<file path="config.mk">
export PLATFORM = ihp-sg13g2
export DESIGN_NAME = correlation_scheduler
export DESIGN_NICKNAME = d
export VERILOG_FILES = /design/src/rtl/correlation_scheduler.sv
export SDC_FILE = /design/constraint.sdc
export NUM_CORES = 1
export LEC_CHECK = 0
export BUFFER_PORTS_ARGS = -buffer_cell sg13g2_buf_4
export CORE_MARGIN = 20
export CORE_UTILIZATION = 53
export CTS_BUF_LIST = sg13g2_buf_8 sg13g2_buf_16
export CTS_CLUSTER_DIAMETER = 80
export DETAILED_ROUTE_END_ITERATION = 8
export PLACE_DENSITY = 0.81
export SYNTH_ARGS = -nofsm -noshare
export SYNTH_HDL_FRONTEND = slang
export SYNTH_SLANG_ARGS = --single-unit
export TNS_END_PERCENT = 30
</file>
<file path="constraint.sdc">
create_clock -name clk -period 3.75 [get_ports clk]
set_clock_uncertainty 0.1 [all_clocks]
set_input_delay 0.1875 -clock clk [delete_from_list [all_inputs] [get_ports clk]]
set_output_delay 0.1875 -clock clk [all_outputs]
set_load 0.05 [all_outputs]
</file>
<file path="src/rtl/correlation_scheduler.sv">
// Time-multiplexes one shared correlator across a bank of stored templates,
// keeping the best score/lag seen and presenting the winner to the transmitter.
module correlation_scheduler #(
  parameter int          NUM_TEMPLATES  = 4,
  parameter int          TEMPLATE_LEN   = 2000,
  parameter int          ADDR_W         = 14,
  parameter int          TIMEOUT_CYCLES = 8192,
  parameter logic [14:0] MIN_SCORE      = 15'd64
) (
  input  logic              clk,
  input  logic              reset_n,
  input  logic              start,
  input  logic              transmit_ack,
  input  logic              corr_done,
  input  logic [35:0]       corr_result,
  input  logic [11:0]       corr_max_index,
  output logic              corr_start,
  output logic [ADDR_W-1:0] corr_base,
  output logic              busy,
  output logic              transmit_ready,
  output logic [3:0]        best_template,
  output logic [14:0]       best_score,
  output logic [11:0]       best_index,
  output logic              match_found,
  output logic              timeout_flag
);

  localparam logic [2:0] S_IDLE    = 3'd0;
  localparam logic [2:0] S_LAUNCH  = 3'd1;
  localparam logic [2:0] S_WAIT    = 3'd2;
  localparam logic [2:0] S_COMPARE = 3'd3;
  localparam logic [2:0] S_DONE    = 3'd4;

  localparam int         WD_W     = $clog2(TIMEOUT_CYCLES);
  localparam logic [3:0] LAST_IDX = 4'(NUM_TEMPLATES - 1);

  logic [2:0]        state_r, state_next_s;
  logic [3:0]        idx_r, idx_next_s;
  logic [WD_W-1:0]   watchdog_r;
  logic [14:0]       score_r;
  logic [11:0]       lag_r;
  logic              begin_run_s;
  logic              wd_expired_s;
  logic              update_s;
  logic [14:0]       cand_score_s;

  logic              corr_start_r, busy_r, transmit_ready_r, match_found_r, timeout_flag_r;
  logic [ADDR_W-1:0] corr_base_r;
  logic [3:0]        best_template_r;
  logic [14:0]       best_score_r;
  logic [11:0]       best_index_r;

  assign wd_expired_s = (watchdog_r == WD_W'(TIMEOUT_CYCLES - 1));
  // Template 0 always seeds the best; afterwards only a strictly higher score wins.
  assign update_s     = (idx_r == 4'd0) || (score_r > best_score_r);
  assign cand_score_s = update_s ? score_r : best_score_r;

  // Next-state and template index selection.
  always_comb begin
    state_next_s = state_r;
    idx_next_s   = idx_r;
    begin_run_s  = 1'b0;
    case (state_r)
      S_IDLE: begin
        if (start) begin
          state_next_s = S_LAUNCH;
          idx_next_s   = 4'd0;
          begin_run_s  = 1'b1;
        end else begin
          state_next_s = S_IDLE;
        end
      end
      S_LAUNCH: state_next_s = S_WAIT;
      S_WAIT: begin
        if (corr_done || wd_expired_s) begin
          state_next_s = S_COMPARE;
        end else begin
          state_next_s = S_WAIT;
        end
      end
      S_COMPARE: begin
        if (idx_r == LAST_IDX) begin
          state_next_s = S_DONE;
        end else begin
          state_next_s = S_LAUNCH;
          idx_next_s   = idx_r + 4'd1;
        end
      end
      S_DONE: begin
        if (start) begin
          state_next_s = S_LAUNCH;
          idx_next_s   = 4'd0;
          begin_run_s  = 1'b1;
        end else if (transmit_ack) begin
          state_next_s = S_IDLE;
        end else begin
          state_next_s = S_DONE;
        end
      end
      default: state_next_s = S_IDLE;
    endcase
  end

  // State, index and watchdog registers.
  always_ff @(posedge clk or negedge reset_n) begin
    if (!reset_n) begin
      state_r    <= S_IDLE;
      idx_r      <= 4'd0;
      watchdog_r <= '0;
    end else begin
      state_r    <= state_next_s;
      idx_r      <= idx_next_s;
      watchdog_r <= (state_r == S_WAIT) ? watchdog_r + WD_W'(1) : '0;
    end
  end

  // Latch the per-template score and lag, or zeros when the correlator never answers.
  always_ff @(posedge clk or negedge reset_n) begin
    if (!reset_n) begin
      score_r        <= 15'd0;
      lag_r          <= 12'd0;
      timeout_flag_r <= 1'b0;
    end else if (begin_run_s) begin
      timeout_flag_r <= 1'b0;
    end else if (state_r == S_WAIT) begin
      if (corr_done) begin
        score_r <= corr_result[35:21];
        lag_r   <= corr_max_index;
      end else if (wd_expired_s) begin
        score_r        <= 15'd0;
        lag_r          <= 12'd0;
        timeout_flag_r <= 1'b1;
      end
    end
  end

  // Running best across templates and the final threshold decision.
  always_ff @(posedge clk or negedge reset_n) begin
    if (!reset_n) begin
      best_template_r <= 4'd0;
      best_score_r    <= 15'd0;
      best_index_r    <= 12'd0;
      match_found_r   <= 1'b0;
    end else if (begin_run_s) begin
      best_template_r <= 4'd0;
      best_score_r    <= 15'd0;
      best_index_r    <= 12'd0;
      match_found_r   <= 1'b0;
    end else if (state_r == S_COMPARE) begin
      if (update_s) begin
        best_template_r <= idx_r;
        best_score_r    <= score_r;
        best_index_r    <= lag_r;
      end
      match_found_r <= (idx_r == LAST_IDX) && (cand_score_s >= MIN_SCORE);
    end else if (state_next_s != S_DONE) begin
      match_found_r <= 1'b0;
    end
  end

  // Handshake outputs are decoded from the next state so they are glitch-free flops.
  always_ff @(posedge clk or negedge reset_n) begin
    if (!reset_n) begin
      corr_start_r     <= 1'b0;
      busy_r           <= 1'b0;
      transmit_ready_r <= 1'b0;
      corr_base_r      <= '0;
    end else begin
      corr_start_r     <= (state_next_s == S_LAUNCH);
      busy_r           <= (state_next_s == S_LAUNCH) || (state_next_s == S_WAIT) ||
                          (state_next_s == S_COMPARE);
      transmit_ready_r <= (state_next_s == S_DONE);
      if (state_next_s == S_LAUNCH) begin
        corr_base_r <= ADDR_W'(32'(idx_next_s) * TEMPLATE_LEN);
      end
    end
  end

  assign corr_start     = corr_start_r;
  assign corr_base      = corr_base_r;
  assign busy           = busy_r;
  assign transmit_ready = transmit_ready_r;
  assign best_template  = best_template_r;
  assign best_score     = best_score_r;
  assign best_index     = best_index_r;
  assign match_found    = match_found_r;
  assign timeout_flag   = timeout_flag_r;

endmodule

</file>
==> results of run 1 <==
==> final cells by class <==
type	instances	area share, %
timing repair buffer	140	17.9
tie	4	0.283
inverter	40	2.12
clock inverter	4	0.212
sequential	92	43.9
clock buffer	17	7.30
multi-input combinational	292	28.3
==> state kept, by name (all words and copies together) (netlist names) <==
register	count
best_index	12
best_score	15
best_template	4
busy	1
corr_base	10
corr_start	1
idx_r	4
lag_r	12
match_found	1
score_r	15
state_r	3
timeout_flag	1
watchdog_r	13
==> logic make-up (layout without fill, tap and decap cells) <==
logic type,count (synthesis),in the layout,synth area share (%)
other,1,4,0.0921
and+or+nand+nor,164,164,17.9
muxes,6,6,1.40
AOI/OAI and AO/OA,97,97,12.9
DFF,92,92,57.2
xor gates and xnor gates,25,25,4.60
buffers and inverters,65,201,5.89
==> critical path: stages (launching register included) <==
cell and delay [ps]:
dfrbpq_1 210, and4_1 200, and3_1 190, and4_1 220, and3_1 190, and3_1 150
o21ai_1 230, buf_1 210, buf_1 200, a22oi_1 120, inv_1 50
==> power groups by stage <==
stage,Clock (mW),Combinational [mW],Sequential (mW)
2_1_floorplan,0,0.680,2.14
3_3_place_gp,0,1.20,1.94
3_5_place_dp,0,1.23,1.96
4_1_cts,0.939,1.26,1.95
5_1_grt,0.978,1.37,1.98
6_report,0.932,1.26,1.95
==> repair_timing <==
item	CTS	global route
hold buffers	28	1
setup endpoints to repair	0	0
resized for setup	0	0
endpoints found under the hold margin	31	1
setup buffers	0	0
==> Yosys cell counts, types with 4 or more instances <==
cell type	instances	area, um2
a21o_1	17	216
a21oi_1	10	90.7
a221oi_1	4	58.1
a22oi_1	32	347
and2_1	18	163
and3_1	5	63.5
buf_1	16	116
buf_2	5	45.4
dfrbpq_1	92	4510
inv_1	40	218
mux2_1	5	90.7
nand2_1	58	421
nand2b_1	14	127
nand3_1	7	63.5
nor2_1	29	210
nor2b_1	12	109
nor4_1	7	76.2
o21ai_1	34	308
xnor2_1	10	145
xor2_1	15	218
==> per-layer routing <==
metal | vias to the layer above | share of wire (%)
Metal1 | 1852 | -
Metal5 | - | 0
Metal4 | 0 | 2.8
Metal2 | 1617 | 56
Metal3 | 82 | 41
==> cell usage in the layout (no fill, tap or decap), types with 2 or more instances in the layout <==
cell	instances
a21o_1	17
a21oi_1	10
a221oi_1	4
a22oi_1	32
and2_1	18
and3_1	5
and4_1	3
buf_1	34
buf_16	16
buf_4	77
dfrbpq_1	92
dlygate4sd3_1	29
inv_1	44
mux2_1	5
nand2_1	58
nand2b_1	14
nand3_1	7
nand3b_1	2
nand4_1	2
nor2_1	29
nor2b_1	12
nor3_1	3
nor4_1	7
o21ai_1	34
tielo	4
xnor2_1	10
xor2_1	15
==> worst paths after layout <==
check	startpoint	endpoint	depth (start not counted)	slack, ps
setup / recovery	watchdog_r[0]	score_r[12]	10	1550
hold / removal	transmit_ack	state_r[2]	4	100
setup reg to reg	watchdog_r[0]	score_r[12]	10	1550
hold reg to reg	lag_r[7]	best_index[7]	2	180
max in group asynchronous	reset_n	watchdog_r[0]	6	2210
min in group asynchronous	reset_n	best_score[0]	2	360
==> results.py, run 1 <==
metrics = {
    "power": {
        "power_switching_mw": 1.21,
        "static-leakage-power_nw": 339,
        "power_per_cell_area_mw_per_mm2": 403,
        "clockPowerShare_pct": 22.5,
        "worst_ir_drop_vdd_uv": 6550,
        "total_power_mw": 4.14,
        "share_seq_of_total_power_pct": 47.1,
        "switch_share_pct": 29.2,
        "power.internal_mw": 2.93,
        "comb_power_share_pct": 30.4,
    },
    "layout": {
        "synthToLayoutAreaGrowth_pct": 30.2,
        "finish.net_count": 640,
        "register_area_mm2": 0.00451,
        "stdcell_count": 589,
        "stdcell_area_mm2": 0.0103,
        "n_antenna_cell": 0,
        "layout.filler_cells": 592,
        "layout.core_utilization_pct": 72.2,
        "multiInputGateArea_mm2": 0.00290,
        "post_route_cells_drive_above_1_share_pct": 16.3,
    },
    "global_route": {
        "use_metal2_pct": 21.5,
        "grt_most_used_layer": "Metal2",
        "groute.layer.metal4.usage_pct": 0,
        "grtUsageTotal_pct": 7.92,
        "globalRouteOverflowTotal": 0,
        "first_global_vias": 3557,
        "wire_length_of_the_first_global_routing_pass_um": 23700,
        "grt_max_degree": 17,
        "global_route.usage.metal3_pct": 11.4,
        "number_of_antenna_violations_at_the_first_check_in_global_routing": 0,
    },
    "routing": {
        "drt_first_iter_violations": 161,
        "detail_route.first_pass.iterations": 4,
        "post_drt_wl_per_cell_um": 25.6,
        "route.metal4.wl_um": 418,
        "wirelength_um": 15100,
        "metal2Wirelength_um": 8460,
        "avgViaCountPerCell": 6.03,
        "wl_metal3_um": 6180,
        "route.vias.total": 3551,
        "post-route-drc-count": 0,
        "ant_nets": 0,
    },
    "die": {
        "die_w_um": 162,
        "floorplan.initialDensity_pct": 55.4,
        "tap_cells": 0,
        "row_count": 31,
        "die_h_um": 162,
        "area_of_the_core_region_mm2": 0.0142,
        "fp.dieArea_mm2": 0.0262,
        "boundaryPins": 103,
    },
    "cts": {
        "clock_buffer_count_from_cts": 17,
        "cts.sink_count": 92,
        "cts-htree-levels": 4,
        "worst_setup_hold_path_clk_slew_ps": 30,
        "ctsRootBufferMaster": "buf_8",
        "cts.path.max_buffers": 2,
        "clk-insertion-delay-late_ps": 310,
        "tritoncts": "built",
    },
    "worst_setup_path": {
        "critical_path_peak_fanout": 8,
        "cp-end-kind": "register",
        "cp-start-kind": "register",
        "crit_required_ps": 3820,
        "critical_path_arrival_ps": 2270,
        "crit_path_class": "register to register",
    },
    "sta": {
        "max_fanout_violation_count": 1,
        "grt_setup_unrepaired": "false",
        "achievable-frequency_mhz": 454,
        "setup_violations": 0,
        "final-hold-violation-count": 0,
        "holdWs_ps": 102,
        "timing_worst_slew_pin_value_ps": 500,
        "final-max-slew-violation-count": 0,
        "fin_ws_ps": 1550,
        "timing.slew.headroom_pct": 80.1,
        "final_min_period_over_clock_period_pct": 58.8,
        "finalSetupTns_ps": 0,
        "final.min_clock_period_ps": 2200,
    },
    "placement": {
        "place.port_buffers": 77,
        "dp.cells": 539,
        "finalWeightedCongestion": 0.537,
        "dp_hpwl_um": 11200,
        "post-place-ws_ps": 1560,
        "postPlaceCellArea_mm2": 0.00902,
    },
    "synth": {
        "post_synth_instance_area_mm2": 0.00788,
        "postSynthRegisterBits": 92,
        "ys_dominant_reg_cell": "dfrbpq_1",
        "syn-mean-instance-area_um2": 17.5,
        "syn_inst": 450,
        "synth-warning-count": 1,
        "ys_types": 32,
        "synth_sequential_area_ratio_pct": 57.2,
    },
    "run_status": {
        "outcome": "finished with violations",
        "violations_in_the_final_reports": "max-fanout violations",
    },
    "job": {
        "max-cap-violations": 0,
    },
    "worst_hold_path": {
        "hold_path.class": "input pin to register",
    },
}
(Power assumes the default switching activity.)
==> inputs of run 2 (changes only) <==
Clock period 3.75 ns to 2.1 ns, I/O delays scaled along.
==> run 2 against run 1 <==
The flow still finishes with violations (max-fanout violations). Critical path depth is the same. Clock power up 78%. First-iteration DRC count increased by 25%. Via count increased by 3.2%. Sequential cell count is the same. Total power rose by 80%.
==> results.py, run 2 (synthesis results as in run 1) <==
metrics = {
    "worst_hold_path": {
        "hold_path_startpoint": "transmit_ack",
        "hold_path.class": "input pin to register",
    },
    "die": {
        "fp.dieArea_mm2": 0.0262,
        "tap_cells": 0,
        "row_count": 31,
        "floorplan.initialDensity_pct": 55.4,
        "boundaryPins": 103,
        "die_h_um": 162,
        "die_w_um": 162,
        "area_of_the_core_region_mm2": 0.0142,
    },
    "cts": {
        "cts-htree-levels": 4,
        "cts.sink_count": 92,
        "clock_buffer_count_from_cts": 17,
        "cts.path.max_buffers": 2,
        "worst_setup_hold_path_clk_slew_ps": 30,
        "tritoncts": "built",
        "clk-insertion-delay-late_ps": 300,
        "postCtsSetupRepairBufs": 0,
        "ctsRootBufferMaster": "buf_8",
    },
    "power": {
        "worst_ir_drop_vdd_uv": 7200,
        "power_per_cell_area_mw_per_mm2": 720,
        "static-leakage-power_nw": 337,
        "total_power_mw": 7.44,
    },
    "sta": {
        "timing_worst_slew_pin_value_ps": 492,
        "finalSetupTns_ps": 0,
        "setup_violations": 0,
        "fin_ws_ps": 134,
        "grt_setup_unrepaired": "false",
        "achievable-frequency_mhz": 509,
        "final_min_period_over_clock_period_pct": 93.6,
        "final-max-slew-violation-count": 0,
        "final.min_clock_period_ps": 1970,
        "timing.slew.headroom_pct": 80.4,
        "holdWs_ps": 40.1,
        "final-hold-violation-count": 0,
        "max_fanout_violation_count": 1,
    },
    "worst_setup_path": {
        "critical_path_arrival_ps": 2020,
        "cp-end-kind": "register",
        "timing.critical_path.slowest_cell_delay_ps": 340,
        "r2r_start": "best_score[10]",
        "crit_path_start": "best_score[10]",
        "crit_chain": "xor2_1, nor4_2, nand3_1, a21oi_1, a22oi_1, a221oi_1, buf_4, buf_1, nand2_1, o21ai_1",
        "worst_path_dominant_cell_family": "compound AO/OA/AOI/OAI gates",
        "cp-start-kind": "register",
        "cp.buffers_inverters": 2,
        "critical_path_peak_fanout": 8,
        "crit_path_class": "register to register",
        "critical-path-slowest-cell": "a221oi_1",
        "crit_required_ps": 2150,
    },
    "routing": {
        "ant_nets": 0,
        "post-route-drc-count": 0,
        "detail_route.first_pass.iterations": 4,
        "drt_first_iter_violations": 201,
        "wirelength_um": 15300,
        "avgViaCountPerCell": 6.15,
        "route.vias.total": 3663,
        "post_drt_wl_per_cell_um": 25.7,
    },
    "global_route": {
        "globalRouteOverflowTotal": 0,
        "global_route.usage.metal3_pct": 11.6,
        "grt_max_degree": 17,
        "wire_length_of_the_first_global_routing_pass_um": 24600,
        "groute.layer.metal4.usage_pct": 0.122,
        "grtUsageTotal_pct": 8.19,
        "first_global_vias": 3733,
        "number_of_antenna_violations_at_the_first_check_in_global_routing": 0,
        "use_metal2_pct": 22.3,
        "grt_most_used_layer": "Metal2",
    },
    "layout": {
        "layout.filler_cells": 593,
        "stdcell_count": 596,
        "register_area_mm2": 0.00451,
        "stdcell_area_mm2": 0.0103,
        "synthToLayoutAreaGrowth_pct": 31.0,
        "multiInputGateArea_mm2": 0.00290,
        "finish.net_count": 647,
        "mostFrequentLayoutCell": "dfrbpq_1",
        "n_antenna_cell": 0,
        "post_route_cells_drive_above_1_share_pct": 16.4,
        "layout_common_cells": "dfrbpq_1, buf_4, nand2_1",
        "layout.core_utilization_pct": 72.6,
    },
    "placement": {
        "postPlaceCellArea_mm2": 0.00908,
        "finalWeightedCongestion": 0.535,
        "dp.cells": 546,
        "post-place-ws_ps": 161,
        "dp_hpwl_um": 11300,
        "place.port_buffers": 77,
    },
    "job": {
        "max-cap-violations": 0,
    },
    "run_status": {
        "violations_in_the_final_reports": "max-fanout violations",
        "outcome": "finished with violations",
    },
}
-- run 2: cell types whose count changed in the layout (fill, tap and decap cells not counted), sizes merged --
cell	change
buf	+7
-- run 2: final timing paths --
path / slack (ps) / cells past startpoint / end
setup reg to reg: 130 / 10 / best_index[8]
setup / recovery: 130 / 10 / best_index[8]
hold reg to reg: 180 / 2 / best_index[2]
hold / removal: 40 / 4 / state_r[2]
max in group asynchronous: 1080 / 4 / score_r[9]
min in group asynchronous: 290 / 2 / lag_r[11]
-- run 2: area by class of cell --
type | count | share of cell area, %
Clock buffer | 17 | 7.26
Clock inverter | 4 | 0.211
Inverter | 40 | 2.11
Multi-Input combinational cell | 292 | 28.1
Sequential cell | 92 | 43.6
Tie cell | 4 | 0.281
Timing Repair Buffer | 147 | 18.4
-- run 2: per-layer routing --
| metal | wire length [um] | vias up |
|---|---|---|
| Metal1 | - | 1872 |
| Metal2 | 8330 | 1688 |
| Metal3 | 6340 | 103 |
| Metal4 | 661 | 0 |
| Metal5 | 0 | - |
-- run 2: tightest hold or removal path, delay by kind of cell --
| kind | cells | cell delay (ps) |
|---|---|---|
| simple gates | 3 | 220 |
| buf+inv | 1 | 60 |
-- run 2: report_power, final --
part / internal [mW] / total, mW / switching (mW)
sequential: 3.17 / 3.48 / 0.310
clock: 1.14 / 1.66 / 0.516
combinational: 0.943 / 2.30 / 1.35
total: 5.26 / 7.44 / 2.18
-- run 2: repair_timing --
action	in CTS	in global routing
resized for setup	0	1
endpoints found under the hold margin	30	0
endpoints found under the setup margin	0	6
hold buffers	29	0
==> inputs of run 3 (changes only) <==
Settings changed: CAP_MARGIN set to 20, CELL_PAD_IN_SITES_DETAIL_PLACEMENT set to 0, CELL_PAD_IN_SITES_GLOBAL_PLACEMENT set to 2, CORE_MARGIN 20 to not set, CORE_UTILIZATION 53 to 36, PLACE_DENSITY 0.81 to 0.82.
==> run 3 against run 2 <==
Fmax is 2.1% higher. Design area increased by 0.26%. Cell count grew 0.34%. Critical endpoint is now score_r[3]. The flow still finishes with violations (max-fanout violations). Routed wire length decreased by 2.8%. Worst hold slack lost 6.4 ps. Non-clock buffer count is 2 higher. Core utilization shrank 24 points. Sequential cell count did not move.
==> results.py, run 3 (synthesis results as in run 1) <==
metrics = {
    "worst_setup_path": {
        "timing.reg2reg.setup_slack_ps": 170,
        "crit_path_class": "register to register",
        "worst_path_most_repeated_cell": "and3_1",
        "crit_path_start": "watchdog_r[0]",
        "cp.buffers_inverters": 2,
        "crit_required_ps": 2180,
        "cp-end-kind": "register",
        "worst_path_dominant_cell_family": "simple AND/OR/NAND/NOR gates",
        "timing.critical_path.slowest_cell_delay_ps": 230,
        "cp-start-kind": "register",
        "r2r_start": "watchdog_r[0]",
        "critical_path_arrival_ps": 2000,
        "critical-path-slowest-cell": "and4_1",
        "crit_chain": "and4_1, and3_1, and4_1, and3_1, and3_1, o21ai_1, buf_2, a22oi_1, inv_1",
        "critical_path_peak_fanout": 8,
    },
    "global_route": {
        "first_global_vias": 3646,
        "grtUsageTotal_pct": 6.16,
        "grt_max_degree": 17,
        "number_of_antenna_violations_at_the_first_check_in_global_routing": 0,
        "wire_length_of_the_first_global_routing_pass_um": 23700,
        "globalRouteOverflowTotal": 0,
    },
    "worst_hold_path": {
        "hold_path.class": "input pin to register",
        "hold_path_startpoint": "transmit_ack",
    },
    "routing": {
        "ant_nets": 0,
        "detail_route.first_pass.iterations": 4,
        "avgViaCountPerCell": 5.83,
        "drt_first_iter_violations": 131,
        "post-route-drc-count": 0,
        "route.vias.total": 3487,
        "post_drt_wl_per_cell_um": 24.9,
        "wirelength_um": 14900,
    },
    "sta": {
        "final-max-slew-violation-count": 0,
        "grt_setup_unrepaired": "false",
        "setup_violations": 0,
        "final_min_period_over_clock_period_pct": 91.7,
        "timing.slew.headroom_pct": 83.7,
        "final-hold-violation-count": 0,
        "finalSetupTns_ps": 0,
        "timing_worst_slew_pin_value_ps": 409,
        "max_fanout_violation_count": 1,
        "achievable-frequency_mhz": 519,
        "fin_ws_ps": 175,
        "final.min_clock_period_ps": 1930,
    },
    "cts": {
        "cts-htree-levels": 4,
        "clock_buffer_count_from_cts": 17,
        "tritoncts": "built",
        "cts.path.max_buffers": 2,
        "worst_setup_hold_path_clk_slew_ps": 30,
        "ctsRootBufferMaster": "buf_8",
        "cts.sink_count": 92,
        "clk-insertion-delay-late_ps": 290,
    },
    "power": {
        "total_power_mw": 7.41,
        "static-leakage-power_nw": 753,
        "worst_ir_drop_vdd_uv": 8810,
        "power_per_cell_area_mw_per_mm2": 716,
    },
    "die": {
        "row_count": 38,
        "floorplan.initialDensity_pct": 37.2,
        "die_w_um": 183,
        "area_of_the_core_region_mm2": 0.0212,
        "boundaryPins": 103,
        "die_h_um": 183,
        "fp.dieArea_mm2": 0.0335,
        "tap_cells": 0,
    },
    "layout": {
        "register_area_mm2": 0.00451,
        "multiInputGateArea_mm2": 0.00290,
        "layout.core_utilization_pct": 48.9,
        "stdcell_area_mm2": 0.0104,
        "layout.filler_cells": 1208,
        "mostFrequentLayoutCell": "dfrbpq_1",
        "n_antenna_cell": 0,
        "post_route_cells_drive_above_1_share_pct": 16.7,
        "finish.net_count": 649,
        "layout_common_cells": "dfrbpq_1, buf_4, nand2_1",
        "synthToLayoutAreaGrowth_pct": 31.3,
    },
    "placement": {
        "postPlaceCellArea_mm2": 0.00911,
        "place.port_buffers": 77,
        "dp_hpwl_um": 11400,
        "post-place-ws_ps": 99.1,
        "finalWeightedCongestion": 0.485,
    },
    "job": {
        "max-cap-violations": 0,
    },
    "run_status": {
        "outcome": "finished with violations",
        "violations_in_the_final_reports": "max-fanout violations",
    },
}
==> run 3: cell count changes in the layout (fill, tap and decap cells not counted) <==
cell and change:
buf_2 +2, buf_8 +1, buf_4 -1
==> run 3: worst register-to-register path, stage delays in order, from the launching register on <==
cell,delay [ps]
dfrbpq_1,210
and4_1,200
and3_1,190
and4_1,230
and3_1,200
and3_1,140
o21ai_1,190
buf_2,190
a22oi_1,110
inv_1,50
==> run 3: worst paths after layout <==
kind,to,cells after the start
min in group asynchronous,best_score[1],2
worst max-delay path,score_r[3],9
worst min-delay path,match_found,5
worst min register to register,best_index[0],2
max in group asynchronous,corr_base[5],5
worst max register to register,score_r[3],9
==> run 3: what timing repair did <==
| action | CTS | global route |
|---|---|---|
| hold buffers | 29 | 0 |
| setup endpoints to repair | 0 | 7 |
| resized for setup | 0 | 1 |
| hold endpoints to repair | 29 | 0 |
| setup buffers | 0 | 0 |
==> run 3: layer usage <==
layer / routed length [um] / vias to the layer above / part of all wire [%] / track usage (%)
Metal2: 7880 / 1584 / 53 / 15.0
Metal1: - / 1877 / - / -
Metal4: 104 / 3 / 0.70 / 0
Metal5: 21 / - / 0.14 / 0
Metal3: 6890 / 23 / 46 / 10.1
==> run 3: power breakdown <==
| group | switching (mW) | internal (mW) | total, mW |
|---|---|---|---|
| Sequential | 0.304 | 3.17 | 3.48 |
| Combinational | 1.30 | 0.958 | 2.26 |
| Clock | 0.527 | 1.14 | 1.67 |
| Total | 2.13 | 5.27 | 7.41 |
==> run 3: metrics by stage <==
step / cells / hold WS [ps]
3_5_place_dp: 548 / 172
6_report: 598 / 33.8
4_1_cts: 598 / 29.4
5_1_grt: 598 / 53.2
3_3_place_gp: 548 / 172
2_1_floorplan: 453 / 102
==> run 3: area by class of cell <==
| type | instances | share of cell area [%] |
|---|---|---|
| clock buffers | 17 | 7.24 |
| clock inverters | 4 | 0.210 |
| inverters | 40 | 2.10 |
| multi-input cells | 292 | 28.1 |
| flip-flops and latches | 92 | 43.5 |
| tie cells | 4 | 0.280 |
| repair buffers | 149 | 18.6 |
